**config.mk**
```make
export PLATFORM = asap7
export DESIGN_NAME = frame_sum_sequencer_flat
export DESIGN_NICKNAME = d
export VERILOG_FILES = /design/src/rtl/frame_sum_sequencer_if.sv /design/src/rtl/frame_sum_sequencer.sv /design/src/flat_wrapper.sv
export SDC_FILE = /design/constraint.sdc
export NUM_CORES = 1
export LEC_CHECK = 0
export BUFFER_PORTS_ARGS = -buffer_cell BUFx4_ASAP7_75t_R
export CAP_MARGIN = 20
export CORE_MARGIN = 1
export CORE_UTILIZATION = 45
export CORNER = TC
export CTS_BUF_LIST = BUFx8_ASAP7_75t_R
export DETAILED_ROUTE_END_ITERATION = 10
export PLACE_DENSITY = 0.64
export SLEW_MARGIN = 20
export SYNTH_ARGS = -nofsm -noshare
export SYNTH_HDL_FRONTEND = slang
export SYNTH_SLANG_ARGS = --single-unit
```
**constraint.sdc**
```tcl
# times in ps, capacitances in fF
create_clock -name CLK -period 2810 [get_ports CLK]
set_input_delay 140.5 -clock CLK [delete_from_list [all_inputs] [get_ports CLK]]
set_output_delay 140.5 -clock CLK [all_outputs]
set_load 0.5 [all_outputs]
```
**src/rtl/frame_sum_sequencer_if.sv**
```systemverilog
// Pixel stream, line result and frame handshake bundle for frame_sum_sequencer.
// master: pixel source / frame consumer side. slave: the sequencer itself.
interface frame_sum_sequencer_if #(
    parameter int unsigned LINE_SIZE    = 8,
    parameter int unsigned NUM_OF_LINES = 4,
    parameter int unsigned PIXEL_SIZE   = 8
);
    localparam int unsigned LW = $clog2(LINE_SIZE) + 2 * PIXEL_SIZE;
    localparam int unsigned FW = $clog2(NUM_OF_LINES) + LW;
    localparam int unsigned IW = $clog2(NUM_OF_LINES);

    logic                  in_valid;
    logic                  in_ready;
    logic [PIXEL_SIZE-1:0] pix_a;
    logic [PIXEL_SIZE-1:0] pix_b;
    logic [LW-1:0]         line_sum;
    logic                  line_sum_valid;
    logic [IW-1:0]         line_idx;
    logic [FW-1:0]         frame_sum;
    logic                  frame_valid;
    logic                  frame_ready;

    modport master (
        output in_valid, pix_a, pix_b, frame_ready,
        input  in_ready, line_sum, line_sum_valid, line_idx, frame_sum, frame_valid
    );

    modport slave (
        input  in_valid, pix_a, pix_b, frame_ready,
        output in_ready, line_sum, line_sum_valid, line_idx, frame_sum, frame_valid
    );
endinterface

```
**src/rtl/frame_sum_sequencer.sv**
```systemverilog
// Frame sum sequencer: accepts LINE_SIZE x NUM_OF_LINES pixel pairs, strobes out each
// line's sum of products and offers the frame total over a valid/ready handshake.
module frame_sum_sequencer #(
    parameter int unsigned LINE_SIZE    = 8,
    parameter int unsigned NUM_OF_LINES = 4,
    parameter int unsigned PIXEL_SIZE   = 8
) (
    input  logic                  CLK,
    input  logic                  reset,
    input  logic                  start,
    input  logic                  abort,
    output logic                  busy,
    frame_sum_sequencer_if.slave  bus_io
);
    localparam int unsigned PW = 2 * PIXEL_SIZE;
    localparam int unsigned CW = $clog2(LINE_SIZE);
    localparam int unsigned IW = $clog2(NUM_OF_LINES);
    localparam int unsigned LW = CW + PW;
    localparam int unsigned FW = IW + LW;

    typedef enum logic [1:0] {StIdle, StRun, StOut} state_e;

    state_e          state_q;
    logic [CW-1:0]   pix_cnt_q;
    logic [IW-1:0]   line_cnt_q;
    logic [LW-1:0]   line_acc_q;
    logic [FW-1:0]   frame_acc_q;
    logic [LW-1:0]   line_sum_q;
    logic [IW-1:0]   line_idx_q;
    logic [FW-1:0]   frame_sum_q;
    logic            in_ready_q;
    logic            line_sum_valid_q;
    logic            frame_valid_q;
    logic            busy_q;

    logic            accept;
    logic            last_pix;
    logic            last_line;
    logic [PW-1:0]   prod;
    logic [LW-1:0]   line_total;
    logic [FW-1:0]   frame_total;

    // Product and running totals; the first pixel/line of each group starts from zero,
    // so no residue can survive an abort.
    always_comb begin
        accept      = bus_io.in_valid && in_ready_q;
        last_pix    = (pix_cnt_q == CW'(LINE_SIZE - 1));
        last_line   = (line_cnt_q == IW'(NUM_OF_LINES - 1));
        prod        = PW'(bus_io.pix_a) * PW'(bus_io.pix_b);
        line_total  = ((pix_cnt_q == '0) ? '0 : line_acc_q) + LW'(prod);
        frame_total = ((line_cnt_q == '0) ? '0 : frame_acc_q) + FW'(line_total);
    end

    // Control FSM, counters, accumulators and registered outputs.
    always_ff @(posedge CLK or posedge reset) begin
        if (reset) begin
            state_q          <= StIdle;
            pix_cnt_q        <= '0;
            line_cnt_q       <= '0;
            line_acc_q       <= '0;
            frame_acc_q      <= '0;
            line_sum_q       <= '0;
            line_idx_q       <= '0;
            frame_sum_q      <= '0;
            in_ready_q       <= 1'b0;
            line_sum_valid_q <= 1'b0;
            frame_valid_q    <= 1'b0;
            busy_q           <= 1'b0;
        end else begin
            line_sum_valid_q <= 1'b0;
            if (abort) begin
                // Abort beats any handshake this cycle; results from earlier frames are kept.
                state_q       <= StIdle;
                pix_cnt_q     <= '0;
                line_cnt_q    <= '0;
                in_ready_q    <= 1'b0;
                frame_valid_q <= 1'b0;
                busy_q        <= 1'b0;
            end else begin
                unique case (state_q)
                    StIdle: begin
                        pix_cnt_q  <= '0;
                        line_cnt_q <= '0;
                        if (start) begin
                            state_q    <= StRun;
                            in_ready_q <= 1'b1;
                            busy_q     <= 1'b1;
                        end
                    end
                    StRun: begin
                        if (accept) begin
                            line_acc_q <= line_total;
                            if (last_pix) begin
                                pix_cnt_q        <= '0;
                                line_sum_q       <= line_total;
                                line_idx_q       <= line_cnt_q;
                                line_sum_valid_q <= 1'b1;
                                frame_acc_q      <= frame_total;
                                if (last_line) begin
                                    line_cnt_q    <= '0;
                                    frame_sum_q   <= frame_total;
                                    state_q       <= StOut;
                                    in_ready_q    <= 1'b0;
                                    frame_valid_q <= 1'b1;
                                end else begin
                                    line_cnt_q <= line_cnt_q + IW'(1);
                                end
                            end else begin
                                pix_cnt_q <= pix_cnt_q + CW'(1);
                            end
                        end
                    end
                    StOut: begin
                        if (bus_io.frame_ready) begin
                            state_q       <= StIdle;
                            frame_valid_q <= 1'b0;
                            busy_q        <= 1'b0;
                        end
                    end
                    default: begin
                        state_q       <= StIdle;
                        in_ready_q    <= 1'b0;
                        frame_valid_q <= 1'b0;
                        busy_q        <= 1'b0;
                    end
                endcase
            end
        end
    end

    assign bus_io.in_ready       = in_ready_q;
    assign bus_io.line_sum       = line_sum_q;
    assign bus_io.line_sum_valid = line_sum_valid_q;
    assign bus_io.line_idx       = line_idx_q;
    assign bus_io.frame_sum      = frame_sum_q;
    assign bus_io.frame_valid    = frame_valid_q;
    assign busy                  = busy_q;
endmodule

```
**src/flat_wrapper.sv**
```systemverilog
// flat-port wrapper written by rule: the top's interface ports become plain ports
module frame_sum_sequencer_flat 
#(
    parameter int unsigned LINE_SIZE    = 8,
    parameter int unsigned NUM_OF_LINES = 4,
    parameter int unsigned PIXEL_SIZE   = 8
)
  (CLK, reset, start, abort, busy, bus_io_in_valid, bus_io_pix_a, bus_io_pix_b, bus_io_frame_ready, bus_io_in_ready, bus_io_line_sum, bus_io_line_sum_valid, bus_io_line_idx, bus_io_frame_sum, bus_io_frame_valid);
  frame_sum_sequencer_if #(.LINE_SIZE(LINE_SIZE), .NUM_OF_LINES(NUM_OF_LINES), .PIXEL_SIZE(PIXEL_SIZE)) bus_io_i ();
  input  logic CLK;
  input  logic reset;
  input  logic start;
  input  logic abort;
  output logic busy;
  input wire logic [$bits(bus_io_i.in_valid)-1:0] bus_io_in_valid;
  input wire logic [$bits(bus_io_i.pix_a)-1:0] bus_io_pix_a;
  input wire logic [$bits(bus_io_i.pix_b)-1:0] bus_io_pix_b;
  input wire logic [$bits(bus_io_i.frame_ready)-1:0] bus_io_frame_ready;
  output wire logic [$bits(bus_io_i.in_ready)-1:0] bus_io_in_ready;
  output wire logic [$bits(bus_io_i.line_sum)-1:0] bus_io_line_sum;
  output wire logic [$bits(bus_io_i.line_sum_valid)-1:0] bus_io_line_sum_valid;
  output wire logic [$bits(bus_io_i.line_idx)-1:0] bus_io_line_idx;
  output wire logic [$bits(bus_io_i.frame_sum)-1:0] bus_io_frame_sum;
  output wire logic [$bits(bus_io_i.frame_valid)-1:0] bus_io_frame_valid;
  assign bus_io_i.in_valid = bus_io_in_valid;
  assign bus_io_i.pix_a = bus_io_pix_a;
  assign bus_io_i.pix_b = bus_io_pix_b;
  assign bus_io_i.frame_ready = bus_io_frame_ready;
  assign bus_io_in_ready = bus_io_i.in_ready;
  assign bus_io_line_sum = bus_io_i.line_sum;
  assign bus_io_line_sum_valid = bus_io_i.line_sum_valid;
  assign bus_io_line_idx = bus_io_i.line_idx;
  assign bus_io_frame_sum = bus_io_i.frame_sum;
  assign bus_io_frame_valid = bus_io_i.frame_valid;
  frame_sum_sequencer #(.LINE_SIZE(LINE_SIZE), .NUM_OF_LINES(NUM_OF_LINES), .PIXEL_SIZE(PIXEL_SIZE)) u_core (.CLK(CLK), .reset(reset), .start(start), .abort(abort), .busy(busy), .bus_io(bus_io_i));
endmodule
```
# == Yosys cells after proc, flatten, opt, wreduce, memory -nomap -nowiden ==
# Index checks and enable logic that the tools add are counted.
# totals
out_inout_bits,46
register_bits,93
inputBits,22
# classes
bitwise,1
n_eq_ne,12
n_reduce_logical,14
add_sub_neg,4
n_mux,36
n_mul,1
# op_table
cell,n
21-bit by 19-bit adder with 21-bit output,1
21-bit two-way mux,1
2-bit two-way mux,10
5-bit AND reduction,4
19-bit by 16-bit adder with 19-bit output,1
19-bit two-way mux,1
8-bit by 8-bit multiplier with 16-bit output,1
1-bit two-way mux,15
3-bit two-way mux,3
"3-bit by 2-bit inequality test with 1-bit output, second input constant",3
1-bit one-hot mux with 3 select lines,3
3-bit AND reduction,3
"2-bit inequality test, second input constant",3
"3-bit inequality test, second input constant",2
2-bit one-hot mux with 3 select lines,1
3-bit one-hot mux with 2 select lines,1
"2-bit == test, second input constant",2
2-bit zero test,2
2-bit one-hot mux with 2 select lines,1
4-bit AND reduction,1
"3-bit by 1-bit adder with 3-bit output, second input constant",1
"3-bit == test, second input constant",1
3-bit zero test,1
3-bit nonzero test,1
other kinds (5),5

# == Logic depth before layout (Yosys ltp) ==
# Gate-level depths: netlist (run 1).
# logic_depth
ltp_word,6
depth_mapped,27
depth_no_buf,24

# == Worst setup path before layout (run 1) ==
# Ideal clock, no wire load.
# synth_timing
path_kind,reg-to-reg
from,register u_core.pix_cnt_q[0]
to,"register u_core.frame_sum_q[18], in the netlist u_core.bus_io.frame_sum[18]"
arrival_time_ps,963.3
path_slack_ps,1827.8
synth_period_minus_slack_ps,982.2
n_path_buf,3
path_stages_with_launch,26
cell_sequence,DFFASRHQNx1 AND3x1 BUFx2 BUFx2 BUFx2 OR2x2 FAx1 FAx1 XNOR2x1 XNOR2x2 XNOR2x1 INVx1 FAx1 XNOR2x2 XOR2x2 INVx1 FAx1 OR4x1 OA211x2 AO221x1 AO32x1 AO221x1 AO21x1 AO211x2 XOR2x2 OA21x2
# synth_via
elab_chain_len,4
elab_cells_between_ends,6
classes_between,add/sub (2); eq/ne (1); mux (1); reduce/logical (2)
# synth_rtl
item,line,text
from (decl),frame_sum_sequencer.sv:24,logic [CW-1:0] pix_cnt_q;
from (signal assigned),frame_sum_sequencer.sv:109,pix_cnt_q <= pix_cnt_q + CW'(1);
3-bit zero test,frame_sum_sequencer.sv:50,line_total = ((pix_cnt_q == '0) ? '0 : line_acc_q) + LW'(prod);
19-bit two-way mux,frame_sum_sequencer.sv:50,
19-bit by 16-bit adder with 19-bit output,frame_sum_sequencer.sv:50,
21-bit by 19-bit adder with 21-bit output,frame_sum_sequencer.sv:51,frame_total = ((line_cnt_q == '0) ? '0 : frame_acc_q) + FW'(line_total);
to (signal assigned),frame_sum_sequencer.sv:101,frame_sum_q <= frame_total;
to (decl),frame_sum_sequencer.sv:30,logic [FW-1:0] frame_sum_q;
# Several ways; a longest one is shown, not always the timed one.
# A chain may end at the register's enable or synchronous reset.

# == Final worst setup path (run 1) ==
# Ends and elaborated chain as after synthesis.

==> results of run 1 <==
## report_power, final
part / total [mW] / switching (mW) / internal, mW
clock network: 0.0274 / 0.0144 / 0.0130
logic: 0.151 / 0.0748 / 0.0759
registers: 0.0601 / 0.00952 / 0.0506
## synth_stat cells (2+ instances only)
cell type    instances
AND2x2              96
NOR3x1               2
XNOR2x1              8
AO221x1              5
BUFx2               30
BUFx6f               4
OA21x2              51
AND3x1              19
BUFx3                3
OAI21x1             21
AND2x4               4
MAJx2               20
DFFASRHQNx1         93
AO32x1               4
AO211x2              2
OA31x2               3
AND4x1               2
NAND3x1              4
XOR2x2              26
OR4x1               11
AOI211x1             2
NOR2x1              57
AOI21x1             16
AO22x1               2
OR2x2               27
NAND2x1             60
INVx1              157
OR3x1               28
XNOR2x2             59
OAI22x1              7
FAx1                50
OA22x2               2
AO21x1              77
OA211x2             12
## cell type report
| class | instances | area (um2) |
|---|---|---|
| fill | 1505 | 134 |
| multi-input combinational | 683 | 78.6 |
| sequential | 93 | 35.3 |
| timing repair buffer | 73 | 7.48 |
| inverter | 157 | 6.91 |
| tie | 93 | 4.07 |
| tap | 122 | 3.56 |
| clock buffer | 10 | 1.75 |
| clock inverter | 6 | 0.467 |
## routing by layer
layer,vias up,routed length [um],GRT usage [%]
M1,3161,-,-
M2,4765,986,20.9
M3,356,1100,16.2
M4,39,175,1.67
M5,0,35,1.58
M6,0,0,0
M7,-,0,0
## per-stage QoR
step / instance area (um2) / util, % / total power [mW]
3_3_place_gp: 135 / 49.8 / 0.211
4_1_cts: 138 / 50.6 / 0.239
5_1_grt: 138 / 50.8 / 0.249
6_report: 138 / 50.8 / 0.238
2_1_floorplan: 128 / - / 0.189
3_5_place_dp: 136 / 49.8 / 0.212
## worst max-delay path by stage
stage	from	endpoint	slack [ps]	cells after the start
after floorplan	u_core.pix_cnt_q[0]	u_core.bus_io.frame_sum[18]	1828	25
after global placement	u_core.pix_cnt_q[0]	u_core.frame_acc_q[18]	1711	19
after detailed placement	u_core.pix_cnt_q[0]	u_core.frame_acc_q[18]	1753	22
after CTS	u_core.pix_cnt_q[0]	u_core.bus_io.frame_sum[18]	1750	22
after global routing	u_core.pix_cnt_q[0]	u_core.bus_io.frame_sum[18]	1788	23
final	u_core.pix_cnt_q[0]	u_core.bus_io.frame_sum[18]	1817	23
## cell families (layout without fill, tap and decap cells)
family	after synthesis	count (layout)	synth area share [%]
AO/OA/AOI/OAI	207	207	18.1
XOR/XNOR	93	93	12.1
adder cells (fa/ha/maj)	70	70	10.4
buffers and inverters	195	246	8.08
flip-flops	93	93	28.4
other	1	93	0.0353
AND/OR/NAND/NOR	313	313	22.9
## critical path, stage by stage, from the launching register on
cell,delay (ps)
DFFASRHQNx1,74
AND3x1,59
BUFx6f,35
OR2x2,25
FAx1,64
FAx1,92
XNOR2x1,36
XNOR2x2,40
XNOR2x1,29
INVx1,19
FAx1,50
XNOR2x2,50
XOR2x2,29
INVx1,20
FAx1,41
OR4x1,47
OA211x2,38
AO221x1,36
AO32x1,38
AO221x1,36
AO21x1,28
AO211x2,26
XOR2x2,34
OA21x2,21
## sequential cells by signal (all words and copies together) (netlist names)
name	flops
u_core.bus_io.frame_sum	21
u_core.frame_acc_q	21
u_core.busy	1
u_core.bus_io.line_sum_valid	1
u_core.bus_io.in_ready	1
u_core.state_q	2
u_core.bus_io.line_idx	2
u_core.line_cnt_q	2
u_core.pix_cnt_q	3
u_core.bus_io.line_sum	19
u_core.bus_io.frame_valid	1
u_core.line_acc_q	19
==> summary.md, run 1 <==
| Metric | Value |
|---|---|
| PortBufs | 67 |
| Worst VDD drop | around 0.99 mV |
| Endpoint, Worst Hold | u_core.bus_io.frame_sum[0] |
| Hold Path Class | flip-flop to flip-flop |
| Synth top area share | around 28% |
| Starting Density | between 40% and 50% |
| Drt total wl | about 2300 um |
| Max-slew violations | 0 |
| Ranking of synthesized cells by area | DFFASRHQNx1 (28%), FAx1 (8.2%), XNOR2x2 (7.6%), AND2x2 (6.8%), INVx1 (5.5%) |
| Final hold slack | ~56 ps |
| DR iter-0 viols | 191 |
| Arrival @ worst endpoint | about 1000 ps |
| Pre-Repair DR Iteration Count | 3 |
| Remaining global-route overflow | 0 |
| CTS Hold Bufs | 0 |
| Post-DR wirelength/cell | about 1.9 um |
| Routed Antenna Nets | 0 |
| Via count of the routed design | ~8,300 |
| Fin nets | 1,182 |
| Total CTS buffers | 9 |
| Worst skew pair latency | around 58 ps |
| I/O pin count | between 60 and 70 |
| Pwr Density | roughly 1700 nW/um2 |
| Die W | about 19 um |
| GRT Util Overall | under 10% |
| Highest-count cells in the layout ignoring fill and taps | INVx1 (156), AND2x2 (96), DFFASRHQNx1 (93), TIEHIx1 (93), AO21x1 (77) |
| Fin cells | approximately 1,200 |
| H-Tree Depth | 3 |
| Setup slack, reg-to-reg | ~1800 ps |
| Most common cell after layout, fill and taps aside | INVx1 |
| CP Launch Type | flip-flop |
| Total Neg Setup Slack | 0 ps |
| Final Hold Vio Count | 0 |
| HPWL after DPL | roughly 1800 um |
| Critical hold path startpoint | u_core.bus_io.frame_sum[0] |
| Crit-path max FO | 10 |
| Synth Cell Area | around 120 um2 |
| Maximum clock insertion buffer count | 2 |
| Cell count after placement | between 1,000 and 1,500 |
| FF-to-FF Start | u_core.pix_cnt_q[0] |
| Row cnt | 61 |
| Async S/R FF share, synth | 100% |
| Post-place setup slack | approximately 1800 ps |
| R2R depth | 23 |
| Syn Area/Cell | about 0.13 um2 |
| Post-Syn Instances | a little under 1,000 |
| Clock-pin slew on the worst setup and hold paths | around 21 ps |
| Cell variety after synth | 42 |
| Pleak | ~110 nW |
| Max-cap viol count | 0 |
| Fraction of layout cells with a size suffix above 1 | 35.4% |
| Period minus WS final | between 900 and 1000 ps |
| CTS tree | done |
| First-pass GRT wire length | 3730 um |
| Layout Skew | ~5.5 ps |
| Max Fclk | between 1000 and 1500 MHz |
| Period Utilization, post-route | roughly a third |
| Area leader, netlist | DFFASRHQNx1 |
| Layout area overhead | 11.4% |
| # resized after CTS | 0 |
| Flops & latches, synth | 93 |
| Die Span Y | 18.6 um |
| Register area share after synthesis | 28.4% |
| Required time of the critical path | around 2800 ps |
| Core Area | 272 um2 |
| Placer Congestion | between 0.5 and 0.6 |
| Unrepaired setup endpoints after global routing | no |
| Most used DFF post-synth | DFFASRHQNx1 |
| Fin worst setup slack | approximately 1800 ps |
| Worst-Margin Slew | roughly 240 ps |
| Critical Path Sink Type | flip-flop |
| Post-route DRC | 0 |
| R2r endpoint | u_core.bus_io.frame_sum[18] |
| CTS sink count | between 90 and 100 |
| WHS Path Cells | 1 |
| Setup Crit Path Kind | flip-flop to flip-flop |
| Antenna Cells | 0 |
| Post-CTS Setup Repair Bufs | 0 |
| Syn. warnings | 1 |
| Setup Viol. Count Final | 0 |
| Clock root cell | BUFx8 |
| Number of global-route vias before repair | about 7,600 |
| Slew margin rel. | about a quarter |
| Pin count of the biggest net entering global routing | 67 |
| Status | completed |
| Die ar. | between 300 and 400 um2 |
| Vias per cell | approximately 6.7 |
Power figures use the tool's default switching activity.
==> run 2: changes to the inputs <==
==> constraint.sdc (replaced) <==
# times in ps, capacitances in fF
create_clock -name CLK -period 957 [get_ports CLK]
set_input_delay 47.85 -clock CLK [delete_from_list [all_inputs] [get_ports CLK]]
set_output_delay 47.85 -clock CLK [all_outputs]
set_load 0.5 [all_outputs]
==> run 2 against run 1 <==
  * Setup slack lost 1800 ps
  * Global-route usage rose by 0.15 points
  * Count of clock-buffer cells in the layout increased by 1
  * Critical path depth unchanged
==> summary.md, run 2 (same netlist as run 1, synthesis figures left out) <==
| Metric | Value |
|---|---|
| Status | completed |
| Antenna Cells | 0 |
| Slew margin rel. | roughly a quarter |
| Routed Antenna Nets | 0 |
| Die W | approximately 19 um |
| Remaining global-route overflow | 0 |
| GRT Util Overall | roughly 8.4% |
| Core Area | about 270 um2 |
| CP dominant cell by count | FAx1 |
| Pwr Density | between 5000 and 6000 nW/um2 |
| CTS Hold Bufs | 0 |
| H-Tree Depth | 3 |
| Delay-heaviest family, CP | compound AO/OA/AOI/OAI gates |
| Vias per cell | roughly 6.7 |
| Setup Viol. Count Final | 0 |
| Final Util | 51.0% |
| Row cnt | 61 |
| CP cell instances | AND3x1, OR2x2, FAx1, FAx1, BUFx3, XNOR2x1, XNOR2x2, XNOR2x1, INVx1, FAx1, XNOR2x2, XOR2x2, INVx1, FAx1, OR4x1, OA211x2, AO221x1, AO32x1, AO221x1, AO21x1, AO211x2, XOR2x2, OA21x2 |
| Fin nets | 1,185 |
| Worst VDD drop | between 2 and 2.5 mV |
| Starting Density | between 40% and 50% |
| Total CTS buffers | 9 |
| HPWL after DPL | 1780 um |
| CTS sink count | 93 |
| Max Fclk | about 1100 MHz |
| Clock-pin slew on the worst setup and hold paths | around 22 ps |
| DR iter-0 viols | 190 |
| Pre-Repair DR Iteration Count | 4 |
| Final instance area | between 100 and 150 um2 |
| Final hold slack | 6.24 ps |
| Total Neg Setup Slack | 0 ps |
| Clock root cell | BUFx8 |
| Via count of the routed design | 8,315 |
| Post-DR wirelength/cell | 1.85 um |
| Critical hold path startpoint | abort |
| Worst skew pair latency | roughly 58 ps |
| Number of global-route vias before repair | 7,649 |
| CTS tree | done |
| PortBufs | between 60 and 70 |
| Hold Path Class | primary input to flip-flop |
| Setup Crit Path Kind | flip-flop to flip-flop |
| Fraction of layout cells with a size suffix above 1 | 35.7% |
| Post-route DRC | 0 |
| Placed Area | ~140 um2 |
| CP Launch Type | flip-flop |
| Die ar. | approximately 350 um2 |
| Required time of the critical path | about 990 ps |
| Arrival @ worst endpoint | between 900 and 1000 ps |
| Layout Skew | approximately 5.0 ps |
| Setup crit start | u_core.pix_cnt_q[0] |
| Design Power | 0.706 mW |
| Fin cells | around 1,200 |
| Cell count after placement | 1,221 |
| Fin worst setup slack | between 20 and 30 ps |
| Critical Path Sink Type | flip-flop |
| Max-cap viol count | 0 |
| Highest-count cells in the layout ignoring fill and taps | INVx1 (155), AND2x2 (96), DFFASRHQNx1 (93), TIEHIx1 (93), AO21x1 (77) |
| Pin count of the biggest net entering global routing | 65 |
| Drt total wl | between 2000 and 2500 um |
| Layout area overhead | 11.9% |
| Crit-path max FO | 6 |
| Max-slew violations | 0 |
| Most common cell after layout, fill and taps aside | INVx1 |
| Max stage delay on crit path | about 75 ps |
| Pleak | 109 nW |
| Final Hold Vio Count | 0 |
| First-pass GRT wire length | ~3800 um |
| I/O pin count | 68 |
| Post-place setup slack | 11.1 ps |
| Slowest-stage cell, CP | DFFASRHQNx1 |
| Maximum clock insertion buffer count | 2 |
| Unrepaired setup endpoints after global routing | no |
| Die Span Y | approximately 19 um |
| FF-to-FF Start | u_core.pix_cnt_q[0] |
| Critical path buffers and inverters | 3 |
| Worst-Margin Slew | 238 ps |
| Period Utilization, post-route | between 90% and 100% |
| Placer Congestion | about 0.54 |
| Period minus WS final | slightly above 900 ps |
run 2: cell count changes in the layout (fill, tap and decap cells not counted):
cell,previous run,this run
BUFx3,4,8
BUFx6f,2,0
INVx2,3,1
BUFx4f,0,1
BUFx8,10,11
CKINVDCx5p33,0,1
INVx1,156,155
INVx3,1,2
INVx5,1,0
INVx6,1,2
run 2: routing by layer:
layer / vias to the layer above / GRT usage, % / wire length, um
M1: 3168 / - / -
M2: 4734 / 21.7 / 983
M4: 47 / 1.39 / 175
M5: 0 / 1.90 / 46
M3: 366 / 16.2 / 1090
M6: 0 / 0 / 0
M7: - / 0 / 0
run 2: cell type report:
type                    count  area [um2]
clock inverters             5       0.714
clock buffers              11        1.92
multi-input cells         683        78.6
tie cells                  93        4.07
repair buffers             76        7.65
inverters                 157        6.91
fillers                  1538         133
flip-flops and latches     93        35.3
well taps                 122        3.56
run 2: power by group:
group	internal (mW)	switching [mW]
clock	0.0422	0.0447
combinational	0.223	0.219
sequential	0.148	0.0282
run 2: timing repair:
item,CTS,global route
setup buffers,0,3
resized for setup,0,1
setup endpoints to repair,0,7
run 2: final timing paths:
| check | endpoint | slack (ps) | cells after the start |
|---|---|---|---|
| setup / recovery | u_core.bus_io.frame_sum[18] | 29 | 23 |
| hold / removal | u_core.state_q[1] | 6 | 2 |
| setup reg to reg | u_core.bus_io.frame_sum[18] | 29 | 23 |
| hold reg to reg | u_core.bus_io.frame_sum[0] | 57 | 1 |
| max in group asynchronous | u_core.bus_io.line_sum[11] | 804 | 3 |
| min in group asynchronous | u_core.bus_io.frame_sum[3] | 12 | 2 |
